`src/rtl/mult.sv`:
```
// IEEE-754 binary32 multiplier with one registered stage; denormals flush to zero.
// Default rounding truncates; define MULT_ROUND_NEAREST_EN for round-to-nearest-even.
module mult (
    input  logic        clk,
    input  logic        rst,
    input  logic        en,
    input  logic [31:0] A,
    input  logic [31:0] B,
    output logic [31:0] result
);

    localparam logic [31:0] QNAN = 32'h7FC0_0000;

    // Normalise the 48-bit significand product, round it, then apply the exponent range limits.
    function automatic logic [31:0] round_pack(input logic              sign,
                                               input logic signed [9:0] e_sum,
                                               input logic [47:0]       p);
        logic [22:0]       mant;
        logic signed [9:0] e;
`ifdef MULT_ROUND_NEAREST_EN
        logic              guard;
        logic              sticky;
        logic [23:0]       mant_rnd;
`endif
        if (p[47]) begin
            mant = p[46:24];
            e    = e_sum + 10'sd1;
        end else begin
            mant = p[45:23];
            e    = e_sum;
        end
`ifdef MULT_ROUND_NEAREST_EN
        guard    = p[47] ? p[23] : p[22];
        sticky   = p[47] ? (|p[22:0]) : (|p[21:0]);
        mant_rnd = {1'b0, mant} + {23'd0, guard & (sticky | mant[0])};
        mant     = mant_rnd[22:0];
        if (mant_rnd[23]) begin
            e = e + 10'sd1;
        end
`endif
        if (e >= 10'sd255) begin
            return {sign, 8'hFF, 23'd0};
        end else if (e <= 10'sd0) begin
            return 32'h0000_0000;
        end else begin
            return {sign, e[7:0], mant};
        end
    endfunction

    logic              sign_p0;
    logic              a_nan_p0, b_nan_p0;
    logic              a_inf_p0, b_inf_p0;
    logic              a_zero_p0, b_zero_p0;
    logic [23:0]       mant_a_p0, mant_b_p0;
    logic [47:0]       prod_p0;
    logic signed [9:0] e_sum_p0;
    logic [31:0]       next_p0;
    logic [31:0]       result_p1;

`ifndef MULT_ROUND_NEAREST_EN
    logic              unused_low_p0;
    assign unused_low_p0 = ^prod_p0[22:0];
`endif

    always_comb begin
        sign_p0   = A[31] ^ B[31];
        a_nan_p0  = (&A[30:23]) && (|A[22:0]);
        b_nan_p0  = (&B[30:23]) && (|B[22:0]);
        a_inf_p0  = (&A[30:23]) && !(|A[22:0]);
        b_inf_p0  = (&B[30:23]) && !(|B[22:0]);
        a_zero_p0 = !(|A[30:23]);
        b_zero_p0 = !(|B[30:23]);
        mant_a_p0 = {1'b1, A[22:0]};
        mant_b_p0 = {1'b1, B[22:0]};
        prod_p0   = mant_a_p0 * mant_b_p0;
        // 10-bit signed exponent covers -125..383 without wrapping
        e_sum_p0  = $signed({2'b00, A[30:23]}) + $signed({2'b00, B[30:23]}) - 10'sd127;

        if (a_nan_p0 || b_nan_p0) begin
            next_p0 = QNAN;
        end else if ((a_inf_p0 && b_zero_p0) || (b_inf_p0 && a_zero_p0)) begin
            next_p0 = QNAN;
        end else if (a_inf_p0 || b_inf_p0) begin
            next_p0 = {sign_p0, 8'hFF, 23'd0};
        end else if (a_zero_p0 || b_zero_p0) begin
            next_p0 = 32'h0000_0000;
        end else begin
            next_p0 = round_pack(sign_p0, e_sum_p0, prod_p0);
        end
    end

    // p0 -> p1: result register
    always_ff @(posedge clk) begin
        if (rst) begin
            result_p1 <= 32'h0000_0000;
        end else if (en) begin
            result_p1 <= next_p0;
        end
    end

    assign result = result_p1;

endmodule

```
`config.mk`:
```
export PLATFORM = asap7
export DESIGN_NAME = mult
export DESIGN_NICKNAME = d
export VERILOG_FILES = /design/src/rtl/mult.sv
export SDC_FILE = /design/constraint.sdc
export NUM_CORES = 1
export LEC_CHECK = 0
export BUFFER_PORTS_ARGS = -buffer_cell BUFx2_ASAP7_75t_R
export CORE_MARGIN = 1
export CORE_UTILIZATION = 61
export CORNER = WC
export CTS_BUF_LIST = BUFx2_ASAP7_75t_R
export DETAILED_ROUTE_END_ITERATION = 6
export GPL_TIMING_DRIVEN = 0
export HOLD_SLACK_MARGIN = 3.0
export PLACE_DENSITY_LB_ADDON = 0.05
export REMOVE_ABC_BUFFERS = 1
export SLEW_MARGIN = 30
export SYNTH_ARGS = -nofsm -noshare
export SYNTH_HDL_FRONTEND = slang
export SYNTH_SLANG_ARGS = --single-unit
```
`constraint.sdc`:
```
# times in ps, capacitances in fF
create_clock -name clk -period 1880 [get_ports clk]
set_input_delay 0 -clock clk [delete_from_list [all_inputs] [get_ports clk]]
set_output_delay 0 -clock clk [all_outputs]
set_load 5 [all_outputs]
```
==> summary.md, run 1 <==
| Metric | Value |
|---|---|
| Area of all sequential standard cells | `slightly above 9 µm²` |
| Peak per-stage delay on the critical path | `about 110 ps` |
| CTS tree | `built` |
| Final standard cell area without fillers | `302 µm²` |
| First-iteration detailed-routing DRC count | `540` |
| Total length of routed wires | `between 6000 and 7000 µm` |
| Weighted congestion reported at the end of routability-driven placement | `0.589` |
| Netlist cell types | `46` |
| CP Class | `in -> reg` |
| RSZ-0062 raised after global routing | `no` |
| Achievable Freq | `approximately 570 MHz` |
| Post-route antenna net violation count | `0` |
| Arrival time at the worst endpoint | `approximately 1800 ps` |
| Die boundary height | `between 20 and 25 µm` |
| Max_cap viols | `0` |
| Outcome | `complete, no violations` |
| Total area of multi-input combinational cells | `approximately 240 µm²` |
| Post-detailed-route wirelength per cell | `between 2 and 2.5 µm` |
| Largest net degree at the start of global routing | `38` |
| Cell repeated most along the worst path | `FAx1_ASAP7_75t_R` |
| Crit path max-delay cell type | `FAx1_ASAP7_75t_R` |
| Minimum clock period | `~1800 ps` |
| Register area share after synthesis | `0.0313` |
| Area of the die | `roughly 580 µm²` |
| Sinks on the clock net | `32` |
| IO Port Bufs | `98` |
| Clock latency at the later pin of the worst-skew pair | `77 ps` |
| Final-layout fill cell count | `2,910` |
| Overflow after GRT | `0` |
| Worst Hold Class | `in -> reg` |
| Setup crit end kind | `flip-flop` |
| Share of the synthesized area in the top cell type | `0.322` |
| Number of vias after detailed routing | `~21,000` |
| Max H-tree Level | `2` |
| Share of the clock period used by the worst path after layout | `0.931` |
| Synthesized flop and latch total | `32` |
| Synthesized instance count | `between 2,000 and 3,000` |
| Number of global-route vias before repair | `just over 20,000` |
| Synthesized cell area | `about 300 µm²` |
| WP buf/inv | `8` |
| Setup_tns | `0 ps` |
| Maximum fanout encountered on the critical timing path | `25` |
| Number of flip-flops in the largest register | `32` |
| Drc violations | `0` |
| Number of CTS-inserted buffers | `5` |
| Via-to-Cell Ratio | `around 7.0` |
| Setup fix buffers added after clock tree synthesis | `0` |
| Synthesis-to-finish area growth | `1.32%` |
| Root Driver | `BUFx2_ASAP7_75t_R` |
| Number of cells in the design after placement | `between 2,000 and 3,000` |
| Final number of hold-violating endpoints | `0` |
| Main area contributors after synthesis | `FAx1_ASAP7_75t_R 32%, AND2x2_ASAP7_75t_R 14%, INVx1_ASAP7_75t_R 12%, XNOR2x2_ASAP7_75t_R 6.2%, XOR2x2_ASAP7_75t_R 4.5%` |
| Site row count | `81` |
| Antenna Cells | `0` |
| Mean Syn Cell Area | `~0.10 µm²` |
| Most common flop cell mapped by yosys | `DFFHQNx1_ASAP7_75t_R` |
| Width of the chip | `24.1 µm` |
| Placeable core region | `between 400 and 500 µm²` |
| First-pass GRT wire length | `10,400 µm` |
| Worst-case clock skew | `0 ps` |
| Critical Path RT | `slightly below 2000 ps` |
| DP HPWL | `around 4900 µm` |
| Leading area contributor after synthesis | `FAx1_ASAP7_75t_R` |
| Number of search-and-repair iterations in the first detailed-routing pass | `6` |
| Instance area at placement | `299 µm²` |
| Layout cell share with drive strength beyond 1 | `0.358` |
| Clk pin slew, worst setup/hold paths | `about 51 ps` |
| Number of buffers on the longest clock path | `2` |
| Post-synthesis async set-or-reset flop share | `0` |
| Setup violations, final | `0` |
| Post-route insts no fill | `between 2,000 and 3,000` |
| Boundary pin count | `99` |
| Relative max-transition margin | `0.302` |
| Post-layout net count | `approximately 3,400` |
| All-layer global routing usage | `0.137` |
| Kind of start point of the critical path | `input port` |
| Slew of the pin with the lowest slew margin | `223 ps` |
| Number of slew-limit violations in the final report | `0` |
| Top Family by Delay on Critical Path | `adder cells` |
| Number of warnings issued by yosys | `1` |
| Starting density of the core | `0.618` |
## cell usage in the layout (no fill, tap or decap), types with 3 or more instances in the layout
cell type	synthesis	layout
AND2x2_ASAP7_75t_R	491	491
INVx2_ASAP7_75t_R	1	3
BUFx6f_ASAP7_75t_R	5	8
OR4x1_ASAP7_75t_R	21	21
DFFHQNx1_ASAP7_75t_R	32	32
XNOR2x1_ASAP7_75t_R	3	3
AO211x2_ASAP7_75t_R	3	3
OR5x1_ASAP7_75t_R	7	7
OA22x2_ASAP7_75t_R	6	6
OAI22x1_ASAP7_75t_R	4	4
XNOR2x2_ASAP7_75t_R	116	116
BUFx3_ASAP7_75t_R	6	6
AND4x1_ASAP7_75t_R	14	14
OAI21x1_ASAP7_75t_R	19	19
NOR2x1_ASAP7_75t_R	72	72
FAx1_ASAP7_75t_R	470	470
OR3x1_ASAP7_75t_R	46	46
AO221x1_ASAP7_75t_R	3	3
INVx1_ASAP7_75t_R	815	815
OR2x2_ASAP7_75t_R	58	58
AO21x1_ASAP7_75t_R	65	65
OA21x2_ASAP7_75t_R	49	49
NOR3x1_ASAP7_75t_R	5	5
AOI21x1_ASAP7_75t_R	32	32
OA31x2_ASAP7_75t_R	5	5
MAJx2_ASAP7_75t_R	44	44
NAND2x1_ASAP7_75t_R	142	142
AO32x1_ASAP7_75t_R	8	8
AOI211x1_ASAP7_75t_R	6	6
OA211x2_ASAP7_75t_R	17	17
XOR2x2_ASAP7_75t_R	83	83
AO22x1_ASAP7_75t_R	7	7
AND5x1_ASAP7_75t_R	10	10
AND3x1_ASAP7_75t_R	32	32
BUFx2_ASAP7_75t_R	134	115
## per-stage QoR
step                worst slack (ps)  hold slack [ps]  utilization
floorplan                        212            -8.68            -
global placement                -147             89.0        0.619
detailed placement              1.10             90.3        0.621
CTS                             91.5             16.7        0.622
global route                    33.6             14.9        0.626
finish                           130             19.2        0.626
## cells in the mapped netlist (7+ instances only)
library cell            n
AND2x2_ASAP7_75t_R    491
AND3x1_ASAP7_75t_R     32
AND4x1_ASAP7_75t_R     14
AND5x1_ASAP7_75t_R     10
AO21x1_ASAP7_75t_R     65
AO22x1_ASAP7_75t_R      7
AO32x1_ASAP7_75t_R      8
AOI21x1_ASAP7_75t_R    32
BUFx2_ASAP7_75t_R     134
DFFHQNx1_ASAP7_75t_R   32
FAx1_ASAP7_75t_R      470
INVx1_ASAP7_75t_R     815
MAJx2_ASAP7_75t_R      44
NAND2x1_ASAP7_75t_R   142
NOR2x1_ASAP7_75t_R     72
OA211x2_ASAP7_75t_R    17
OA21x2_ASAP7_75t_R     49
OAI21x1_ASAP7_75t_R    19
OR2x2_ASAP7_75t_R      58
OR3x1_ASAP7_75t_R      46
OR4x1_ASAP7_75t_R      21
OR5x1_ASAP7_75t_R       7
XNOR2x2_ASAP7_75t_R   116
XOR2x2_ASAP7_75t_R     83
## worst register-to-register path, delay by kind of cell, from the launching register on
family             cells  stage delay, ps
and+or+nand+nor        1              65
DFF                    1              89
AOI/OAI and AO/OA      2              65
## cells by family after synthesis
group | Yosys count | share of synthesized area
DFF | 32 | 0.0313
AOI/OAI and AO/OA | 230 | 0.0880
xor gates and xnor gates | 203 | 0.110
and+or+nand+nor | 904 | 0.272
adders and majority gates | 514 | 0.342
buffers and inverters | 962 | 0.158
## area by class of cell
type	instances	share of cell area
inverters	816	0.118
repair buffers	125	0.0329
flip-flops and latches	32	0.0309
clock buffers	5	0.00121
well taps	162	0.0157
clock inverters	3	0.000725
multi-input cells	1851	0.800
## worst paths after layout
check | from | depth (start not counted) | slack (ps) | endpoint
setup / recovery | A[20] | 30 | 130 | result[21]
hold / removal | en | 2 | 19 | result[24]
setup reg to reg | result[22] | 3 | 1645 | result[22]
hold reg to reg | result[13] | 2 | 99 | result[13]
## metal layers
metal	track usage	part of all wire	routed length, µm
M3	0.292	0.51	3310
M6	0	0	0
M7	0	0	0
M2	0.331	0.34	2160
M5	0.0178	0.019	124
M4	0.0249	0.13	838
## repair_timing
item / in CTS / in global routing
endpoints found under the hold margin: 18 / 0
hold buffers: 1 / 0
gates resized for setup: 0 / 0
Power of run 1 is left out: the tool's default activity adds up to more than one toggle a clock period on the data nets, which glitch-free logic cannot reach.
==> inputs of run 2 (changes only) <==
Settings changed: ABC_AREA from default to 1, SLEW_MARGIN 30 to 5.
==> run 2 against run 1 <==
Effect of this change:
- first-iteration DRC count decreased by 25%
- global-route usage decreased by 0.80 points
- core utilization decreased by 0.30 points
- sequential cell count unchanged
- via count decreased by 1.5%
- register-to-register slack improved by 67 ps
- clock-buffer cell count increased by 1
- routed wire length decreased by 6.5%
- clock skew unchanged
- worst setup slack got worse by 32 ps
- cell count increased by 4.0%
- critical path type unchanged
- largest cell class unchanged
==> summary.md, run 2 <==
| Metric | Value |
|---|---|
| Synthesized flop and latch total | `32 (unchanged)` |
| Width of the chip | `24.3 µm (was 24.1 µm)` |
| Worst slack after detailed placement | `-33.7 ps (was 1.10 ps)` |
| Area of all sequential standard cells | `9.33 µm² (unchanged)` |
| Weighted congestion reported at the end of routability-driven placement | `0.574 (was 0.589)` |
| Synthesis-to-finish area growth | `1.11% (was 1.32%)` |
| Area of the die | `592 µm² (was 580 µm²)` |
| Most common flop cell mapped by yosys | `DFFHQNx1_ASAP7_75t_R (unchanged)` |
| Share of the clock period used by the worst path after layout | `0.948 (was 0.931)` |
| CP Class | `in -> reg (unchanged)` |
| Site row count | `82 (was 81)` |
| M2 usage | `0.280 (was 0.331)` |
| Top Family by Delay on Critical Path | `adder cells (unchanged)` |
| Relative max-transition margin | `0.156 (was 0.302)` |
| Worst-case clock skew | `0 ps (unchanged)` |
| Final-layout fill cell count | `3,012 (was 2,910)` |
| Main area contributors after synthesis | `FAx1_ASAP7_75t_R 32%, AND2x2_ASAP7_75t_R 14%, INVx1_ASAP7_75t_R 13%, XOR2x2_ASAP7_75t_R 8.4%, NAND2x1_ASAP7_75t_R 5.9% (was FAx1_ASAP7_75t_R 32%, AND2x2_ASAP7_75t_R 14%, INVx1_ASAP7_75t_R 12%, XNOR2x2_ASAP7_75t_R 6.2%, XOR2x2_ASAP7_75t_R 4.5%)` |
| Synthesized instance count | `2,967 (was 2,845)` |
| Slew of the pin with the lowest slew margin | `270 ps (was 223 ps)` |
| All-layer global routing usage | `0.129 (was 0.137)` |
| First-pass GRT wire length | `10,100 µm (was 10,400 µm)` |
| Minimum clock period | `1782 ps (was 1750 ps)` |
| Post-route antenna net violation count | `0 (unchanged)` |
| Max H-tree Level | `2 (unchanged)` |
| Setup violations, final | `0 (unchanged)` |
| Peak per-stage delay on the critical path | `137 ps (was 111 ps)` |
| Netlist cell types | `39 (was 46)` |
| Post_cts resized | `0 (unchanged)` |
| Cell repeated most along the worst path | `FAx1_ASAP7_75t_R (unchanged)` |
| Kind of start point of the critical path | `input port (unchanged)` |
| Post-synthesis async set-or-reset flop share | `0 (unchanged)` |
| Leading area contributor after synthesis | `FAx1_ASAP7_75t_R (unchanged)` |
| Clk pin slew, worst setup/hold paths | `50 ps (was 51 ps)` |
| Share of the synthesized area in the top cell type | `0.315 (was 0.322)` |
| Register area share after synthesis | `0.0307 (was 0.0313)` |
| DP HPWL | `4930 µm (was 4920 µm)` |
| CTS tree | `built (unchanged)` |
| Final number of hold-violating endpoints | `0 (unchanged)` |
| Worst Hold Path EP | `result[31] (was result[24])` |
| Most frequent cells after synthesis | `898 x INVx1_ASAP7_75t_R, 502 x AND2x2_ASAP7_75t_R, 470 x FAx1_ASAP7_75t_R, 204 x NAND2x1_ASAP7_75t_R, 160 x XOR2x2_ASAP7_75t_R (was 815 x INVx1_ASAP7_75t_R, 491 x AND2x2_ASAP7_75t_R, 470 x FAx1_ASAP7_75t_R, 142 x NAND2x1_ASAP7_75t_R, 134 x BUFx2_ASAP7_75t_R)` |
| Max_cap viols | `0 (unchanged)` |
| Overflow after GRT | `0 (unchanged)` |
| First-iteration detailed-routing DRC count | `406 (was 540)` |
| Total length of routed wires | `6010 µm (was 6430 µm)` |
| Die boundary height | `24.3 µm (was 24.1 µm)` |
| Post-layout net count | `3,485 (was 3,368)` |
| WP buf/inv | `8 (unchanged)` |
| Drc violations | `0 (unchanged)` |
| Most frequent standard cell in the layout excluding fill and tap cells | `INVx1_ASAP7_75t_R (unchanged)` |
| Count of cells along the worst register-to-register path | `3 (unchanged)` |
| Clock latency at the later pin of the worst-skew pair | `75 ps (was 77 ps)` |
| Synthesized cell area | `304 µm² (was 298 µm²)` |
| Boundary pin count | `99 (unchanged)` |
| Most frequently used cell type in the post-synthesis netlist | `INVx1_ASAP7_75t_R (unchanged)` |
| Setup crit end kind | `flip-flop (unchanged)` |
| Number of search-and-repair iterations in the first detailed-routing pass | `4 (was 6)` |
| Reg-to-reg critical path startpoint | `result[15] (was result[22])` |
| Maximum fanout encountered on the critical timing path | `31 (was 25)` |
| Number of CTS-inserted buffers | `5 (unchanged)` |
| Total area of multi-input combinational cells | `245 µm² (was 241 µm²)` |
| Number of slew-limit violations in the final report | `0 (unchanged)` |
| Worst Hold Class | `in -> reg (unchanged)` |
| Post-detailed-route wirelength per cell | `1.93 µm (was 2.15 µm)` |
| Critical Path RT | `1924 ps (was 1957 ps)` |
| Commonest cells after routing, fill and taps aside | `897 x INVx1_ASAP7_75t_R, 502 x AND2x2_ASAP7_75t_R, 470 x FAx1_ASAP7_75t_R (was 815 x INVx1_ASAP7_75t_R, 491 x AND2x2_ASAP7_75t_R, 470 x FAx1_ASAP7_75t_R)` |
| Root Driver | `BUFx2_ASAP7_75t_R (unchanged)` |
| Destination of the worst register-to-register timing path | `result[15] (was result[22])` |
| Antenna Cells | `0 (unchanged)` |
| Hold wc startpoint | `A[31] (was en)` |
| Arrival time at the worst endpoint | `1827 ps (about the same)` |
| Number of buffers on the longest clock path | `2 (unchanged)` |
| Layer carrying the most global-route usage | `M3 (was M2)` |
| Largest net degree at the start of global routing | `33 (was 38)` |
| Number of warnings issued by yosys | `1 (unchanged)` |
| Slack of the worst reg-to-reg path | `1711 ps (was 1645 ps)` |
| RSZ-0062 raised after global routing | `no (unchanged)` |
| Achievable Freq | `561 MHz (was 571 MHz)` |
| Layout cell share with drive strength beyond 1 | `0.299 (was 0.358)` |
| Placeable core region | `494 µm² (was 482 µm²)` |
| Number of global-route vias before repair | `20,900 (was 20,500)` |
| Starting density of the core | `0.616 (was 0.618)` |
| Number of flip-flops in the largest register | `32 (unchanged)` |
| Outcome | `complete, no violations (unchanged)` |
| IO Port Bufs | `98 (unchanged)` |
| Instance count along the most critical hold path | `5 (was 2)` |
| GR Layer Usage M3 | `0.298 (was 0.292)` |
| Sinks on the clock net | `32 (unchanged)` |
| M4 routing resource usage after global routing | `0.0282 (was 0.0249)` |
| Number of vias after detailed routing | `20,600 (was 21,000)` |
| Mean Syn Cell Area | `0.103 µm² (was 0.105 µm²)` |
| Via-to-Cell Ratio | `6.63 (was 7.00)` |
| Setup slack of the critical path after layout | `97.5 ps (was 130 ps)` |
| Crit path max-delay cell type | `FAx1_ASAP7_75t_R (unchanged)` |
[run 2: worst register-to-register path: stages (launching register included)]
cell	delay (ps)
DFFHQNx1_ASAP7_75t_R	81
INVx1_ASAP7_75t_R	28
NAND2x1_ASAP7_75t_R	21
AOI21x1_ASAP7_75t_R	18
[run 2: worst max-delay path by stage]
stage,slack (ps),startpoint,to,depth (start not counted)
5_1_grt,7,A[22],result[19],33
4_1_cts,47,A[22],result[5],32
3_3_place_gp,-15,A[22],result[3],32
6_report,98,A[22],result[18],33
3_5_place_dp,-34,A[22],result[5],32
2_1_floorplan,294,B[4],result[0],31
[run 2: area by class of cell]
| cell class | count | area share |
|---|---|---|
| Clock inverter | 2 | 0.000427 |
| Clock buffer | 6 | 0.00142 |
| Timing Repair Buffer | 108 | 0.0266 |
| Sequential cell | 32 | 0.0303 |
| Tap cell | 164 | 0.0155 |
| Multi-Input combinational cell | 1900 | 0.797 |
| Inverter | 901 | 0.128 |
[run 2: cell families after synthesis]
logic type / count (synthesis) / share of synthesized area
AOI/OAI and AO/OA: 286 / 0.103
xor gates and xnor gates: 191 / 0.101
adders and majority gates: 476 / 0.318
buffers and inverters: 1035 / 0.163
DFF: 32 / 0.0307
and+or+nand+nor: 947 / 0.285
[run 2: what timing repair did]
item                                    in CTS  in global routing
endpoints found under the setup margin       0                 17
hold buffers                                 0                  0
setup buffers                                0                  8
[run 2: routing by layer]
layer  part of all wire  routed length [µm]
M5                0.016                  99
M7               0.0017                  10
M6              0.00017                   1
M2                 0.31                1840
M3                 0.56                3350
M4                 0.12                 713
[run 2: per-stage QoR]
stage               hold slack, ps  cells  setup TNS (ps)   util  area, µm²
floorplan                    -8.68   2833               0      -        294
global placement              97.2   3095            -114  0.620        306
detailed placement            98.2   3097            -427  0.620        306
CTS                           6.85   3105               0  0.622        307
global route                  5.02   3113               0  0.623        308
finish                        7.19   3113               0  0.623        308
Power of run 2 is left out for the same reason.
==> inputs of run 3 (changes only) <==
Settings changed: CORE_UTILIZATION 61 to 54.
==> run 3 against run 2 <==
Effect of this change:
- first-iteration DRC count up 11%
- core utilization down 6.9 points
- global-route usage down 1.4 points
- cell count up 0.48%
- non-clock buffer count up 5
- register-to-register slack worse by 17 ps
- via count down 0.84%
- clock-buffer cell count down 1
==> summary.md, run 3 (same netlist as run 2, synthesis figures left out) <==
| Metric | Value |
|---|---|
| Outcome | `complete, no violations (unchanged)` |
| Cell repeated most along the worst path | `FAx1_ASAP7_75t_R (unchanged)` |
| Final number of hold-violating endpoints | `0 (unchanged)` |
| Maximum fanout encountered on the critical timing path | `31 (unchanged)` |
| Clock latency at the later pin of the worst-skew pair | `78 ps (was 75 ps)` |
| Crit path max-delay cell type | `NAND2x2_ASAP7_75t_R (was FAx1_ASAP7_75t_R)` |
| Area of all sequential standard cells | `9.33 µm² (unchanged)` |
| Boundary pin count | `99 (unchanged)` |
| Area of the die | `662 µm² (was 592 µm²)` |
| Final-layout fill cell count | `3,414 (was 3,012)` |
| Width of the chip | `25.7 µm (was 24.3 µm)` |
| Peak per-stage delay on the critical path | `111 ps (was 137 ps)` |
| Synthesis-to-finish area growth | `1.44% (was 1.11%)` |
| Post-route insts no fill | `3,128 (was 3,113)` |
| Die boundary height | `25.7 µm (was 24.3 µm)` |
| IO Port Bufs | `98 (unchanged)` |
| Placeable core region | `557 µm² (was 494 µm²)` |
| WP buf/inv | `9 (was 8)` |
| Setup violations, final | `0 (unchanged)` |
| Number of slew-limit violations in the final report | `0 (unchanged)` |
| Site row count | `87 (was 82)` |
| Amount of wire on M3 after detailed routing | `3300 µm (was 3350 µm)` |
| Number of vias after detailed routing | `20,500 (was 20,600)` |
| Worst-case clock skew | `0 ps (unchanged)` |
| CP Class | `in -> reg (unchanged)` |
| Largest net degree at the start of global routing | `33 (unchanged)` |
| Setup slack of the critical path after layout | `119 ps (was 97.5 ps)` |
| DP HPWL | `5010 µm (was 4930 µm)` |
| Overflow after GRT | `0 (unchanged)` |
| Post_cts resized | `0 (unchanged)` |
| Routed length on M4 | `543 µm (was 713 µm)` |
| Number of flip-flops in the largest register | `32 (unchanged)` |
| Minimum clock period | `1761 ps (was 1782 ps)` |
| Final core utilization | `0.554 (was 0.623)` |
| Commonest cells after routing, fill and taps aside | `897 x INVx1_ASAP7_75t_R, 502 x AND2x2_ASAP7_75t_R, 470 x FAx1_ASAP7_75t_R (unchanged)` |
| First-pass GRT wire length | `10,200 µm (was 10,100 µm)` |
| Post-route antenna net violation count | `0 (unchanged)` |
| RSZ-0062 raised after global routing | `no (unchanged)` |
| Number of global-route vias before repair | `20,800 (was 20,900)` |
| Achievable Freq | `568 MHz (was 561 MHz)` |
| Sinks on the clock net | `32 (unchanged)` |
| Antenna Cells | `0 (unchanged)` |
| Number of search-and-repair iterations in the first detailed-routing pass | `6 (was 4)` |
| Top Family by Delay on Critical Path | `adder cells (unchanged)` |
| CTS tree | `built (unchanged)` |
| Relative max-transition margin | `0.180 (was 0.156)` |
| Weighted congestion reported at the end of routability-driven placement | `0.585 (was 0.574)` |
| Post-layout net count | `3,490 (was 3,485)` |
| Root Driver | `BUFx2_ASAP7_75t_R (unchanged)` |
| Number of CTS-inserted buffers | `5 (unchanged)` |
| Total length of routed wires | `6040 µm (was 6010 µm)` |
| Post-detailed-route wirelength per cell | `1.93 µm (about the same)` |
| Worst Hold Class | `in -> reg (unchanged)` |
| Max H-tree Level | `2 (unchanged)` |
| Kind of start point of the critical path | `input port (unchanged)` |
| Layout cell share with drive strength beyond 1 | `0.300 (was 0.299)` |
| Number of buffers on the longest clock path | `2 (unchanged)` |
| Slack of the worst reg-to-reg path | `1694 ps (was 1711 ps)` |
| All-layer global routing usage | `0.115 (was 0.129)` |
| First-iteration detailed-routing DRC count | `450 (was 406)` |
| Slew of the pin with the lowest slew margin | `262 ps (was 270 ps)` |
| Max_cap viols | `0 (unchanged)` |
| Total area of multi-input combinational cells | `245 µm² (unchanged)` |
| Setup crit end kind | `flip-flop (unchanged)` |
| Instance area at placement | `307 µm² (was 306 µm²)` |
| Clk pin slew, worst setup/hold paths | `53 ps (was 50 ps)` |
| Critical Path RT | `1935 ps (was 1924 ps)` |
| Most frequent standard cell in the layout excluding fill and tap cells | `INVx1_ASAP7_75t_R (unchanged)` |
| Number of cells in the design after placement | `3,107 (was 3,097)` |
| Worst slack after detailed placement | `-75.6 ps (was -33.7 ps)` |
| Routed length on M2 | `2090 µm (was 1840 µm)` |
| Starting density of the core | `0.546 (was 0.616)` |
| Arrival time at the worst endpoint | `1816 ps (was 1827 ps)` |
| Drc violations | `0 (unchanged)` |
| Final standard cell area without fillers | `309 µm² (was 308 µm²)` |
| Share of the clock period used by the worst path after layout | `0.937 (was 0.948)` |
| Via-to-Cell Ratio | `6.54 (was 6.63)` |
run 3: cell count changes in the layout (fill, tap and decap cells not counted), sizes merged:
cell,previous run,this run
BUF,114,118
INV,903,904
run 3: what timing repair did:
action                                  in CTS  in global routing
endpoints found under the setup margin       0                 17
hold buffers                                 2                  4
setup buffers                                0                  5
hold endpoints to repair                     1                 15
run 3: path summary, 6_finish.rpt:
path / from / end / depth (start not counted)
worst min register to register: result[8] / result[8] / 3
worst min-delay path: A[24] / result[22] / 4
worst max register to register: result[30] / result[30] / 4
worst max-delay path: A[22] / result[20] / 34
run 3: stage by stage:
stage	setup TNS, ps	hold slack [ps]
3_5_place_dp	-1038	97.3
3_3_place_gp	-911	96.9
6_report	0	11.0
2_1_floorplan	0	-8.68
4_1_cts	0	7.69
5_1_grt	0	6.26
run 3: layout make-up:
type	count	area share
sequential	32	0.0302
clock inverter	3	0.000709
tap	174	0.0164
inverter	901	0.128
clock buffer	5	0.00118
multi-input combinational	1900	0.795
timing repair buffer	113	0.0288
run 3: worst register-to-register path, stage by stage, from the launching register on:
cell and delay [ps]:
DFFHQNx1_ASAP7_75t_R 84, INVx1_ASAP7_75t_R 24, NAND2x1_ASAP7_75t_R 18, AOI21x1_ASAP7_75t_R 19, BUFx2_ASAP7_75t_R 29
run 3: routing by layer:
| metal | vias to the layer above | track usage | part of all wire |
|---|---|---|---|
| M1 | 7348 | - | - |
| M2 | 12000 | 0.262 | 0.35 |
| M3 | 1049 | 0.259 | 0.55 |
| M4 | 92 | 0.0206 | 0.090 |
| M5 | 2 | 0.0118 | 0.017 |
| M6 | 0 | 0 | 0 |
| M7 | - | 0 | 0 |
Power of run 3 is left out for the same reason.
